`src/rtl/uart_tx_periph.sv`:
```
// uart_tx_periph: memory-mapped UART transmitter that responds on the CPU data bus.
//
// The CPU pushes bytes into a small circular TX FIFO. A serial FSM sends them LSB first
// as 8N1 frames, or as 8E1 frames when UART_TX_PARITY_EN is defined. Queued frames go
// out back to back with no idle gap between them.
//
// Register window (16 bytes at BASE_ADDR, word offset data_addr[3:2]):
//   0 DATA   write pushes data_wr[7:0]; reads 0
//   1 STATUS bit0 full, bit1 empty, bit2 busy, bit3 overflow (sticky, write 1 to clear),
//            bit4 parity enabled, bits[15:8] FIFO count
//   2 DIV    bits[15:0] R/W; one bit lasts DIV+1 clk cycles
//   3        reserved; reads 0, writes are ignored
//
// Optional feature macro: UART_TX_PARITY_EN adds an even-parity bit between the data
// bits and the stop bit.
//
// Ports:
//   clk         system clock
//   resetn      synchronous active-low reset
//   data_addr   CPU data address
//   data_wr     CPU write data
//   data_wr_en  CPU byte write enables; any nonzero value is a write cycle
//   sel         combinational window decode
//   data_rd     combinational read data; 0 when sel is low
//   tx          registered serial line; idles high
module uart_tx_periph #(
    parameter logic [31:0] BASE_ADDR   = 32'h20000010,
    parameter int unsigned FIFO_DEPTH  = 8,
    parameter logic [15:0] DEFAULT_DIV = 16'd24
) (
    input  logic        clk,
    input  logic        resetn,
    input  logic [31:0] data_addr,
    input  logic [31:0] data_wr,
    input  logic [3:0]  data_wr_en,
    output logic        sel,
    output logic [31:0] data_rd,
    output logic        tx
);

    localparam int unsigned PtrW = $clog2(FIFO_DEPTH);
    localparam int unsigned CntW = $clog2(FIFO_DEPTH + 1);
    localparam logic [CntW-1:0] FullCount = CntW'(FIFO_DEPTH);

    localparam logic [2:0] StIdle   = 3'd0;
    localparam logic [2:0] StStart  = 3'd1;
    localparam logic [2:0] StData   = 3'd2;
    localparam logic [2:0] StStop   = 3'd4;
`ifdef UART_TX_PARITY_EN
    localparam logic [2:0] StParity = 3'd3;
    localparam logic       ParityEn = 1'b1;
`else
    localparam logic       ParityEn = 1'b0;
`endif

    logic [7:0]      fifo_q [FIFO_DEPTH];
    logic [7:0]      fifo_d [FIFO_DEPTH];
    logic [PtrW-1:0] wr_ptr_q, wr_ptr_d;
    logic [PtrW-1:0] rd_ptr_q, rd_ptr_d;
    logic [CntW-1:0] count_q, count_d;
    logic            overflow_q, overflow_d;
    logic [15:0]     div_q, div_d;
    logic [2:0]      state_q, state_d;
    logic [7:0]      shift_q, shift_d;
    logic [2:0]      bit_idx_q, bit_idx_d;
    logic [15:0]     timer_q, timer_d;
    logic [15:0]     reload_q, reload_d;
    logic            tx_q, tx_d;
`ifdef UART_TX_PARITY_EN
    logic            parity_q, parity_d;
`endif

    logic       wr_cycle;
    logic [1:0] offset;
    logic       push_req;
    logic       push_ok;
    logic       pop;
    logic       start_frame;
    logic       full;
    logic       empty;
    logic       busy;
    logic       bit_done;
    logic [7:0] count_byte;
    logic       unused_bits;

    assign sel        = data_addr[31:4] == BASE_ADDR[31:4];
    assign offset     = data_addr[3:2];
    assign wr_cycle   = sel && (data_wr_en != 4'd0);
    assign push_req   = wr_cycle && (offset == 2'd0);
    assign full       = count_q == FullCount;
    assign empty      = count_q == '0;
    assign busy       = state_q != StIdle;
    assign bit_done   = timer_q == 16'd0;
    assign count_byte = 8'(count_q);
    assign tx         = tx_q;

    // Byte lanes and address bits that no register decodes.
    assign unused_bits = ^{data_addr[1:0], data_wr[31:16]};

    always_comb begin
        state_d     = state_q;
        shift_d     = shift_q;
        bit_idx_d   = bit_idx_q;
        timer_d     = timer_q;
        reload_d    = reload_q;
        tx_d        = tx_q;
        start_frame = 1'b0;
`ifdef UART_TX_PARITY_EN
        parity_d    = parity_q;
`endif

        // Every active bit reloads the period latched at frame start.
        if (state_q != StIdle) begin
            timer_d = bit_done ? reload_q : timer_q - 16'd1;
        end

        case (state_q)
            StIdle: begin
                tx_d = 1'b1;
                if (!empty) begin
                    start_frame = 1'b1;
                end
            end
            StStart: begin
                if (bit_done) begin
                    state_d   = StData;
                    bit_idx_d = 3'd0;
                    tx_d      = shift_q[0];
                end
            end
            StData: begin
                if (bit_done) begin
                    if (bit_idx_q == 3'd7) begin
`ifdef UART_TX_PARITY_EN
                        state_d = StParity;
                        tx_d    = parity_q;
`else
                        state_d = StStop;
                        tx_d    = 1'b1;
`endif
                    end else begin
                        bit_idx_d = bit_idx_q + 3'd1;
                        shift_d   = {1'b0, shift_q[7:1]};
                        tx_d      = shift_q[1];
                    end
                end
            end
`ifdef UART_TX_PARITY_EN
            StParity: begin
                if (bit_done) begin
                    state_d = StStop;
                    tx_d    = 1'b1;
                end
            end
`endif
            StStop: begin
                if (bit_done) begin
                    // Chain straight into the next start bit when more data is queued.
                    if (!empty) begin
                        start_frame = 1'b1;
                    end else begin
                        state_d = StIdle;
                        tx_d    = 1'b1;
                    end
                end
            end
            default: begin
                state_d = StIdle;
                tx_d    = 1'b1;
            end
        endcase

        if (start_frame) begin
            state_d  = StStart;
            shift_d  = fifo_q[rd_ptr_q];
            reload_d = div_q;
            timer_d  = div_q;
            tx_d     = 1'b0;
`ifdef UART_TX_PARITY_EN
            parity_d = ^fifo_q[rd_ptr_q];
`endif
        end
    end

    assign pop = start_frame;

    always_comb begin
        fifo_d     = fifo_q;
        wr_ptr_d   = wr_ptr_q;
        rd_ptr_d   = rd_ptr_q;
        count_d    = count_q;
        overflow_d = overflow_q;
        div_d      = div_q;

        // A pop in the same cycle frees a slot, so a push into a full FIFO still lands.
        push_ok = push_req && (!full || pop);

        if (push_req && full && !pop) begin
            overflow_d = 1'b1;
        end
        if (push_ok) begin
            fifo_d[wr_ptr_q] = data_wr[7:0];
            wr_ptr_d         = wr_ptr_q + PtrW'(1);
        end
        if (pop) begin
            rd_ptr_d = rd_ptr_q + PtrW'(1);
        end

        case ({push_ok, pop})
            2'b10:   count_d = count_q + CntW'(1);
            2'b01:   count_d = count_q - CntW'(1);
            default: count_d = count_q;
        endcase

        if (wr_cycle) begin
            case (offset)
                2'd1: begin
                    if (data_wr[3]) begin
                        overflow_d = 1'b0;
                    end
                end
                2'd2:    div_d = data_wr[15:0];
                default: ;
            endcase
        end
    end

    always_comb begin
        data_rd = 32'd0;
        if (sel) begin
            case (offset)
                2'd1: data_rd = {16'd0, count_byte, 3'd0, ParityEn, overflow_q, busy, empty, full};
                2'd2: data_rd = {16'd0, div_q};
                default: data_rd = 32'd0;
            endcase
        end
    end

    // FIFO storage needs no reset; the pointers and count define its valid contents.
    always_ff @(posedge clk) begin
        fifo_q <= fifo_d;
    end

    always_ff @(posedge clk) begin
        if (!resetn) begin
            wr_ptr_q   <= '0;
            rd_ptr_q   <= '0;
            count_q    <= '0;
            overflow_q <= 1'b0;
            div_q      <= DEFAULT_DIV;
            state_q    <= StIdle;
            shift_q    <= 8'd0;
            bit_idx_q  <= 3'd0;
            timer_q    <= 16'd0;
            reload_q   <= 16'd0;
            tx_q       <= 1'b1;
`ifdef UART_TX_PARITY_EN
            parity_q   <= 1'b0;
`endif
        end else begin
            wr_ptr_q   <= wr_ptr_d;
            rd_ptr_q   <= rd_ptr_d;
            count_q    <= count_d;
            overflow_q <= overflow_d;
            div_q      <= div_d;
            state_q    <= state_d;
            shift_q    <= shift_d;
            bit_idx_q  <= bit_idx_d;
            timer_q    <= timer_d;
            reload_q   <= reload_d;
            tx_q       <= tx_d;
`ifdef UART_TX_PARITY_EN
            parity_q   <= parity_d;
`endif
        end
    end

endmodule

```
`config.mk`:
```
export PLATFORM = ihp-sg13g2
export DESIGN_NAME = uart_tx_periph
export DESIGN_NICKNAME = d
export VERILOG_FILES = /design/src/rtl/uart_tx_periph.sv
export SDC_FILE = /design/constraint.sdc
export NUM_CORES = 1
export LEC_CHECK = 0
export ABC_AREA = 1
export BUFFER_PORTS_ARGS = -buffer_cell sg13g2_buf_2
export CAP_MARGIN = 40
export CORE_MARGIN = 25
export CORE_UTILIZATION = 43
export DETAILED_ROUTE_END_ITERATION = 10
export HOLD_SLACK_MARGIN = 0.02
export PLACE_DENSITY = 0.66
export SYNTH_ARGS = -nofsm -noshare
export SYNTH_HDL_FRONTEND = slang
export SYNTH_SLANG_ARGS = --single-unit
```
`constraint.sdc`:
```
create_clock -name clk -period 2.6 [get_ports clk]
set_input_delay 0.52 -clock clk [delete_from_list [all_inputs] [get_ports clk]]
set_output_delay 0.52 -clock clk [all_outputs]
set_load 0.01 [all_outputs]
```
==> results.md, run 1 <==
- Worst EP arrival: roughly 2.6 ns
- GRT Metal3 Usage: 0.108
- Ratio of final minimum period to clock period: 0.912
- Detailed Routing Iterations Pass 1: 4
- Top_reg_cell synth: dfrbpq_1
- Relative slew slack: 0.860
- Final-layout setup total negative slack: 0 ns
- Proportion of total power due to net switching: 0.257
- Total CTS buffers: between 40 and 50
- Source-to-sink clock delay at the later pin of the worst-skew pair: 0.37 ns
- Initial Util: 0.436
- Internal: roughly 5.7 mW
- Final-report hold violation count: 0
- Combinational share of power: 0.227
- Kind of path behind the tightest hold check: register to register
- Hold path startpoint: fifo_q[30]
- Total number of H-tree levels: 5
- Total number of vias: 6179
- Detailed placement HPWL: between 15000 and 20000 um
- Overall global routing resource usage: 0.0713
- GR Overflow Total: 0
- PortBufs: between 60 and 70
- Number of clock sinks: ~140
- Maximum clock frequency: 422 MHz
- Worst path required time: roughly 2.8 ns
- Standard-cell rows: 45
- IR Drop Worst-Case VDD: 7.05 mV
- Peak fanout along the critical path: 8
- Slew Viols, Final: 0
- Core Box Area: roughly 29000 um^2
- Reg-to-reg startpoint: timer_q[0]
- Register-to-register setup slack: approximately 0.23 ns
- Measured slew at the worst slew-check pin: around 0.35 ns
- DRC violations left: 0
- Final weighted congestion of routability-driven global placement: ~0.50
- Final count of negative-setup-slack endpoints: 0
- Top Usage Layer GRT: Metal2
- Leakage: approximately 890 nW
- Areal power density over the cells: roughly 470 nW/um^2
- Xor/xnor share of the synthesized area: 0.00914
- Final Power: around 7.6 mW
- Critical R2R Capture: fifo_q[54]
- Maximum number of pins on one net before global-route repair: 17
- Number of warning messages in the yosys log: 1
- Die area: a little under 50000 um^2
- Number of antenna violations at the first check in global routing: 0
- Post-synthesis mux area share: 0.0114
- Worst setup skew after layout: a little under 0.009 ns
- Part of the total power dissipated in the clock network: 0.343
- Status: complete, but fails checks
- Clock slew at the register clock pins of the worst setup and hold paths: 0.03 ns
- RSZ-0062 raised after global routing: true
- Number of global-route vias before repair: 6291
- Clock tree from TritonCTS: built
- Max Cap Violations: 0
- Final Net Count: between 1000 and 1500
- Critical path destination: fifo_q[54]
- Element type at the critical path start: register
- Synthesis-to-layout area growth: 27.5%
- Max-fanout violation count: 1
- Number of filler cells placed in the layout: 1633
- Synth Cell Area: about 13000 um^2
- CP endpoint kind: register
- Ant diodes: 0
- Tap cell count: 0
- Most instantiated library cell after synthesis: o21ai_1
- Post-Route WL: between 20000 and 30000 um
- Post-synthesis cell type with the largest combined area: dfrbpq_1
- Flip-flop and latch count after synthesis: 138
- Switch Pwr: about 2 mW
- Sequential cell fraction of total power: 0.430
- Clock tree buffer depth: 3
- WS Path Type: register to register
- First-pass GRT wire length: ~40000 um
- Synthesized area per cell: 15.5 um^2
- Top area cells in the synthesized netlist: dfrbpq_1 53%, o21ai_1 10%, nand2_1 7.5%
- Commonest cells post-synth: 142 x o21ai_1, 138 x dfrbpq_1, 131 x nand2_1
- Area occupied by registers: 6760 um^2
- Total area of multi-input combinational cells: 5030 um^2
- Compound-Gate Fraction of Synth Area: 0.210
- Syn Inst Count: slightly above 800
- CTS root buffer: buf_8
- Vertical extent of the die: roughly 220 um
- Seq/Total Area, Yosys: 0.532
- Timing startpoint of the critical path: timer_q[0]
- Post-synthesis share of cell area spent on and, or, nand and nor gates: 0.165
- Remaining number of nets flagged by the antenna check after routing: 0
- Count of unique library cells instantiated by Yosys: 34
- Num ports: 104
- DRT iter0 DRCs: approximately 280
- Area share of the leading cell type in the synthesized netlist: 0.532
- Layout cell share with drive strength beyond 1: 0.130
- Violations in the final reports: max-fanout violations
- Reg2reg path depth: 16
- Hold Buf Count CTS: 0
- Final worst path period need: 2.37 ns
- Dominant combinational cell family by area after synthesis: compound AO/OA/AOI/OAI gates
- Chip Width: between 200 and 250 um
- Average wire per cell in the routed design: around 23 um
- Routing usage on Metal4: 0.000181
- Global-route track usage on Metal2: 0.185
- Vias/cell: 5.49
## worst min path at each step
stage	slack [ns]	cells past startpoint	to
floorplan	0.26	2	overflow_q
CTS	0.29	2	overflow_q
global route	0.29	3	div_q[8]
detailed placement	0.28	2	overflow_q
global placement	0.28	2	fifo_q[63]
finish	0.28	2	fifo_q[30]
## final cells by class
class | count | share of cell area
clock inverter | 10 | 0.00336
multi-input combinational | 546 | 0.310
timing repair buffer | 154 | 0.0810
tie | 154 | 0.0690
sequential | 138 | 0.418
inverter | 74 | 0.0258
clock buffer | 49 | 0.0929
## critical path: stages, from the launching register on
cell,delay (ns)
dfrbpq_1,0.20
nor2_2,0.11
nand3_1,0.13
nor3_2,0.10
nand3_1,0.13
nor3_2,0.11
nand3_1,0.13
nor3_2,0.13
nand3_1,0.20
a21oi_2,0.11
nand2b_2,0.12
nand2_2,0.10
nor2b_2,0.12
buf_2,0.13
nand2_2,0.12
buf_1,0.17
o21ai_1,0.12
## power groups by stage
stage	logic, mW	clock network (mW)	registers (mW)
6_report	1.73	2.62	3.28
5_1_grt	1.95	2.75	3.30
4_1_cts	1.73	2.64	3.28
3_5_place_dp	1.71	0	3.30
3_3_place_gp	1.69	0	3.30
2_1_floorplan	1.23	0	3.27
## layout by cell type, fill, tap and decap left out, drive strengths merged, types with 7 or more instances in the layout
| master | count |
|---|---|
| dfrbpq | 138 |
| nand2 | 138 |
| buf | 203 |
| mux2 | 8 |
| nor2 | 37 |
| tielo | 16 |
| and3 | 8 |
| a22oi | 29 |
| inv | 84 |
| nor2b | 8 |
| a221oi | 14 |
| nand2b | 15 |
| a21oi | 89 |
| xnor2 | 8 |
| o21ai | 142 |
| nand3 | 16 |
| tiehi | 138 |
| nor4 | 7 |
| nor3 | 16 |
## logic make-up after synthesis
kind of cell / Yosys count
and+or+nand+nor: 252
buffers and inverters: 135
AOI/OAI and AO/OA: 278
other: 2
xor gates and xnor gates: 8
muxes: 8
DFF: 138
## sequential cells by signal (all words and copies together), names as in the netlist
signal      cells
overflow_q      1
fifo_q         64
div_q          16
timer_q        16
wr_ptr_q        3
shift_q         8
reload_q       16
count_q         4
tx              1
rd_ptr_q        3
bit_idx_q       3
state_q         3
## metrics by stage
step | hold slack, ns | utilization | cell area, um^2 | setup WS (ns) | instances
finish | 0.284 | 0.555 | 16200 | 0.229 | 1125
global route | 0.293 | 0.555 | 16200 | -0.0121 | 1125
CTS | 0.285 | 0.554 | 16200 | 0.192 | 1121
detailed placement | 0.277 | 0.501 | 14600 | 0.221 | 1062
global placement | 0.275 | 0.501 | 14600 | 0.250 | 1062
floorplan | 0.262 | - | 13800 | 0.295 | 973
## metal layers
layer	share of wire	wire (um)
Metal5	0	0
Metal4	0.015	404
Metal3	0.40	10500
Metal2	0.58	15300
## repair_timing
| action | CTS | global route |
|---|---|---|
| setup endpoints to repair | 0 | 9 |
| gates resized for setup | 0 | 2 |
| hold endpoints to repair | 0 | 0 |
| setup buffers | 0 | 4 |
Power figures use the tool's default switching activity.
==> inputs of run 2 (changes only) <==
--- a/config.mk
+++ b/config.mk
@@ -9,10 +9,10 @@
 export BUFFER_PORTS_ARGS = -buffer_cell sg13g2_buf_2
 export CAP_MARGIN = 40
 export CORE_MARGIN = 25
-export CORE_UTILIZATION = 43
+export CORE_UTILIZATION = 35
 export DETAILED_ROUTE_END_ITERATION = 10
 export HOLD_SLACK_MARGIN = 0.02
-export PLACE_DENSITY = 0.66
+export PLACE_DENSITY = 0.53
 export SYNTH_ARGS = -nofsm -noshare
 export SYNTH_HDL_FRONTEND = slang
 export SYNTH_SLANG_ARGS = --single-unit
==> results.md, run 2 (synthesis results as in run 1) <==
- First-pass GRT wire length: about 41000 um
- Kind of path behind the tightest hold check: register to register
- Total number of vias: roughly 6100
- Overall global routing resource usage: 0.0619
- Final-report hold violation count: 0
- Final non-filler cell area: approximately 16000 um^2
- WS Path Type: register to register
- Violations in the final reports: max-fanout violations
- Final Net Count: ~1200
- Ant diodes: 0
- Clock slew at the register clock pins of the worst setup and hold paths: about 0.030 ns
- Worst path required time: around 2.9 ns
- Final weighted congestion of routability-driven global placement: between 0.4 and 0.5
- Number of filler cells placed in the layout: 2258
- Worst EP arrival: ~2.6 ns
- CP endpoint kind: register
- Minimum setup slack after placement: 0.173 ns
- Status: complete, but fails checks
- Commonest cells after routing, fill and taps aside: 142 x o21ai_1, 138 x dfrbpq_1, 138 x tiehi
- Total area of multi-input combinational cells: 5030 um^2
- Number of global-route vias before repair: roughly 6300
- Area occupied by registers: between 6000 and 7000 um^2
- Leakage: ~1300 nW
- Clock tree from TritonCTS: built
- Worst setup skew after layout: roughly 0.0069 ns
- CTS root buffer: buf_8
- Ratio of final minimum period to clock period: 0.896
- Total number of H-tree levels: 5
- Total cell area at the placement stage: approximately 15000 um^2
- Initial Util: 0.354
- Synthesis-to-layout area growth: 27.5%
- Clock tree buffer depth: 3
- Die area: about 58000 um^2
- DRC violations left: 0
- Hold slack final: ~0.28 ns
- Chip Width: about 240 um
- Post-Route WL: roughly 27000 um
- Flip-flop count of the largest register, all copies and words added: 64
- Average wire per cell in the routed design: roughly 24 um
- Slew Viols, Final: 0
- Vertical extent of the die: 241 um
- Most common cell after layout, fill and taps aside: o21ai_1
- Number of clock sinks: ~140
- GR Overflow Total: 0
- Vias/cell: ~5.4
- Utilization of the core after routing: 0.452
- Peak fanout along the critical path: 7
- Detailed placement HPWL: 20600 um
- Fin worst setup slack: 0.271 ns
- DRT iter0 DRCs: between 300 and 400
- Maximum number of pins on one net before global-route repair: 17
- Detailed Routing Iterations Pass 1: 4
- Standard-cell rows: 50
- Areal power density over the cells: approximately 470 nW/um^2
- Hold Buf Count CTS: 0
- Final-layout setup total negative slack: 0 ns
- Layout cell share with drive strength beyond 1: 0.134
- PortBufs: between 60 and 70
- Num ports: around 100
- Core Box Area: around 36000 um^2
- Final worst path period need: between 2 and 2.5 ns
- Source-to-sink clock delay at the later pin of the worst-skew pair: 0.37 ns
- Number of antenna violations at the first check in global routing: 0
- IR Drop Worst-Case VDD: around 12 mV
- Max-fanout violation count: 1
- Maximum clock frequency: between 400 and 500 MHz
- Remaining number of nets flagged by the antenna check after routing: 0
- Measured slew at the worst slew-check pin: roughly 0.36 ns
- Relative slew slack: 0.857
- Element type at the critical path start: register
- Final count of negative-setup-slack endpoints: 0
- Total CTS buffers: just under 50
- Largest register by flop count: fifo_q
- Max Cap Violations: 0
- Tap cell count: 0
==> run 2: metrics by stage <==
stage	total power, mW	cells
floorplan	4.50	973
global placement	5.02	1063
detailed placement	5.03	1063
CTS	7.67	1122
global route	8.00	1125
finish	7.63	1125
==> run 2: area by class of cell <==
class                           count  area share
Tie cell                          154      0.0690
Clock buffer                       49      0.0929
Multi-Input combinational cell    546       0.310
Sequential cell                   138       0.418
Timing Repair Buffer              154      0.0809
Clock inverter                     10     0.00336
Inverter                           74      0.0258
==> run 2: repair_timing <==
item | in CTS | in global routing
gates resized for setup | 0 | 3
setup buffers | 0 | 3
setup endpoints to repair | 0 | 11
==> run 2: report_power, final <==
group / internal (mW) / switching (mW)
combinational: 0.651 / 1.08
clock: 1.83 / 0.779
sequential: 3.18 / 0.104
==> run 2: path summary, 6_finish.rpt <==
path | slack (ns) | start | cells after the start | to
max | 0.27 | timer_q[0] | 17 | timer_q[13]
min reg2reg | 0.28 | fifo_q[58] | 2 | fifo_q[58]
max reg2reg | 0.27 | timer_q[0] | 17 | timer_q[13]
min | 0.28 | fifo_q[58] | 2 | fifo_q[58]
==> run 2: layer usage <==
metal / vias up / part of all wire / wire length [um] / GRT usage
Metal1: 3346 / - / - / -
Metal2: 2718 / 0.57 / 15300 / 0.159
Metal3: 46 / 0.41 / 10900 / 0.0945
Metal4: 2 / 0.016 / 418 / 0.000600
Metal5: - / 0.00015 / 4 / 0
==> run 2: worst max-delay path, stage by stage (launching register included) <==
cell and delay, ns:
dfrbpq_1 0.20, nor2_2 0.12, nand3_1 0.14, nor3_2 0.10
nand3_1 0.14, nor3_2 0.11, nand3_1 0.13, nor3_2 0.13
nand3_1 0.18, a21oi_2 0.10, nand2_1 0.07, buf_1 0.15
buf_1 0.16, buf_1 0.15, nand2_1 0.07, o21ai_1 0.05
a22oi_1 0.11, a21oi_1 0.08
==> inputs of run 3 (changes only) <==
--- a/config.mk
+++ b/config.mk
@@ -8,6 +8,7 @@
 export ABC_AREA = 1
 export BUFFER_PORTS_ARGS = -buffer_cell sg13g2_buf_2
 export CAP_MARGIN = 40
+export CORE_ASPECT_RATIO = 0.9
 export CORE_MARGIN = 25
 export CORE_UTILIZATION = 35
 export DETAILED_ROUTE_END_ITERATION = 10
==> results.md, run 3 (synthesis results as in run 1) <==
- Post-Route WL: approximately 27000 um
- Most common cell after layout, fill and taps aside: o21ai_1
- PortBufs: 69
- Core Box Area: roughly 36000 um^2
- Hold Path Cell Cnt: 2
- GR Overflow Total: 0
- Num ports: 104
- Areal power density over the cells: 469 nW/um^2
- Final count of negative-setup-slack endpoints: 0
- Final-report hold violation count: 0
- Commonest cells after routing, fill and taps aside: 142 x o21ai_1, 138 x dfrbpq_1, 138 x tiehi
- Peak fanout along the critical path: 8
- Vertical extent of the die: around 230 um
- Standard-cell rows: between 40 and 50
- CTS root buffer: buf_8
- Vias/cell: about 5.4
- Critical R2R Capture: fifo_q[22]
- Worst setup skew after layout: 0.00626 ns
- Max Cap Violations: 0
- Flip-flop count of the largest register, all copies and words added: between 60 and 70
- Largest register by flop count: fifo_q
- Detailed placement HPWL: around 21000 um
- Average wire per cell in the routed design: 23.5 um
- Final weighted congestion of routability-driven global placement: slightly below 0.6
- Slew Viols, Final: 0
- Minimum setup slack after placement: about 0.16 ns
- Number of clock sinks: around 140
- Worst path required time: approximately 2.8 ns
- DRC violations left: 0
- Clock tree buffer depth: 3
- Maximum clock frequency: between 400 and 500 MHz
- Measured slew at the worst slew-check pin: 0.395 ns
- Relative slew slack: 0.842
- Max-fanout violation count: 1
- Final worst path period need: ~2.4 ns
- Clock tree from TritonCTS: built
- Ratio of final minimum period to clock period: 0.909
- Reg2reg path depth: 17
- Reg-to-reg startpoint: timer_q[0]
- Total number of vias: about 6100
- Die area: about 58000 um^2
- Hold path startpoint: fifo_q[52]
- Total number of H-tree levels: 5
- Fin worst setup slack: 0.238 ns
- Final Net Count: approximately 1200
- Element type at the critical path start: register
- Status: complete, but fails checks
- First-pass GRT wire length: roughly 41000 um
- Worst EP arrival: between 2 and 3 ns
- Initial Util: 0.357
- Number of filler cells placed in the layout: around 2200
- Min-Delay Endpoint: fifo_q[52]
- Violations in the final reports: max-fanout violations
- Total CTS buffers: 49
- Clock slew at the register clock pins of the worst setup and hold paths: ~0.030 ns
- Remaining number of nets flagged by the antenna check after routing: 0
- CP endpoint kind: register
- Number of global-route vias before repair: 6451
- Chip Width: roughly 250 um
- Synthesis-to-layout area growth: 28.5%
- Detailed Routing Iterations Pass 1: 4
- Register-to-register setup slack: approximately 0.24 ns
- Final non-filler cell area: 16300 um^2
- Tap cell count: 0
- DRT iter0 DRCs: 180
- Ant diodes: 0
- Layout cell share with drive strength beyond 1: 0.133
- Total cell area at the placement stage: about 15000 um^2
- Kind of path behind the tightest hold check: register to register
- WS Path Type: register to register
- Number of antenna violations at the first check in global routing: 0
- Overall global routing resource usage: 0.0612
- Leakage: about 1300 nW
- IR Drop Worst-Case VDD: approximately 11 mV
- Maximum number of pins on one net before global-route repair: 17
- Source-to-sink clock delay at the later pin of the worst-skew pair: approximately 0.37 ns
-- run 3: layout make-up --
| type | instances | area (um^2) | share of cell area |
|---|---|---|---|
| sequential | 138 | 6760 | 0.414 |
| inverter | 74 | 417 | 0.0256 |
| multi-input combinational | 546 | 5030 | 0.308 |
| tie | 154 | 1120 | 0.0685 |
| clock inverter | 10 | 54.4 | 0.00334 |
| clock buffer | 49 | 1500 | 0.0922 |
| timing repair buffer | 168 | 1440 | 0.0882 |
-- run 3: repair_timing --
action,in CTS,in global routing
hold buffers,0,0
setup buffers,0,8
setup endpoints to repair,0,20
resized for setup,0,0
-- run 3: how the worst max path moves through the flow --
stage	slack (ns)	start	endpoint	cells past startpoint
detailed placement	0.16	timer_q[0]	fifo_q[5]	17
global route	-0.007	timer_q[0]	fifo_q[5]	18
floorplan	0.29	timer_q[0]	fifo_q[1]	17
finish	0.24	timer_q[0]	fifo_q[22]	17
CTS	0.15	timer_q[0]	fifo_q[5]	17
global placement	0.19	timer_q[0]	fifo_q[5]	17
-- run 3: critical path, stage by stage, from the launching register on --
cell and delay, ns:
dfrbpq_1 0.20, nor2_2 0.11, nand3_1 0.14, nor3_2 0.11, nand3_1 0.14, nor3_2 0.10, nand3_1 0.12, nor3_2 0.15
nand3_1 0.12, buf_4 0.10, a21oi_2 0.06, nand2b_2 0.12, nand2_2 0.11, nor2b_2 0.12, buf_2 0.13, nand2_2 0.12
buf_1 0.18, o21ai_1 0.11
-- run 3: metrics by stage --
step	util	hold slack [ns]	setup TNS, ns	power [mW]	std cells
final	0.459	0.285	0	7.66	1139
after global routing	0.459	0.289	-0.00857	8.05	1139
after CTS	0.457	0.290	0	7.68	1131
after detailed placement	0.413	0.281	0	5.05	1072
after global placement	0.413	0.275	0	5.04	1071
after floorplan	-	0.262	0	4.50	973
-- run 3: routing by layer --
metal	GRT usage	wire length [um]	vias up
Metal2	0.129	12900	2691
Metal3	0.116	13600	29
Metal5	0	0	-
Metal1	-	-	3383
Metal4	0	226	0
-- run 3: power by group --
part,switching (mW),internal (mW)
sequential,0.104,3.18
clock,0.787,1.83
combinational,1.09,0.664
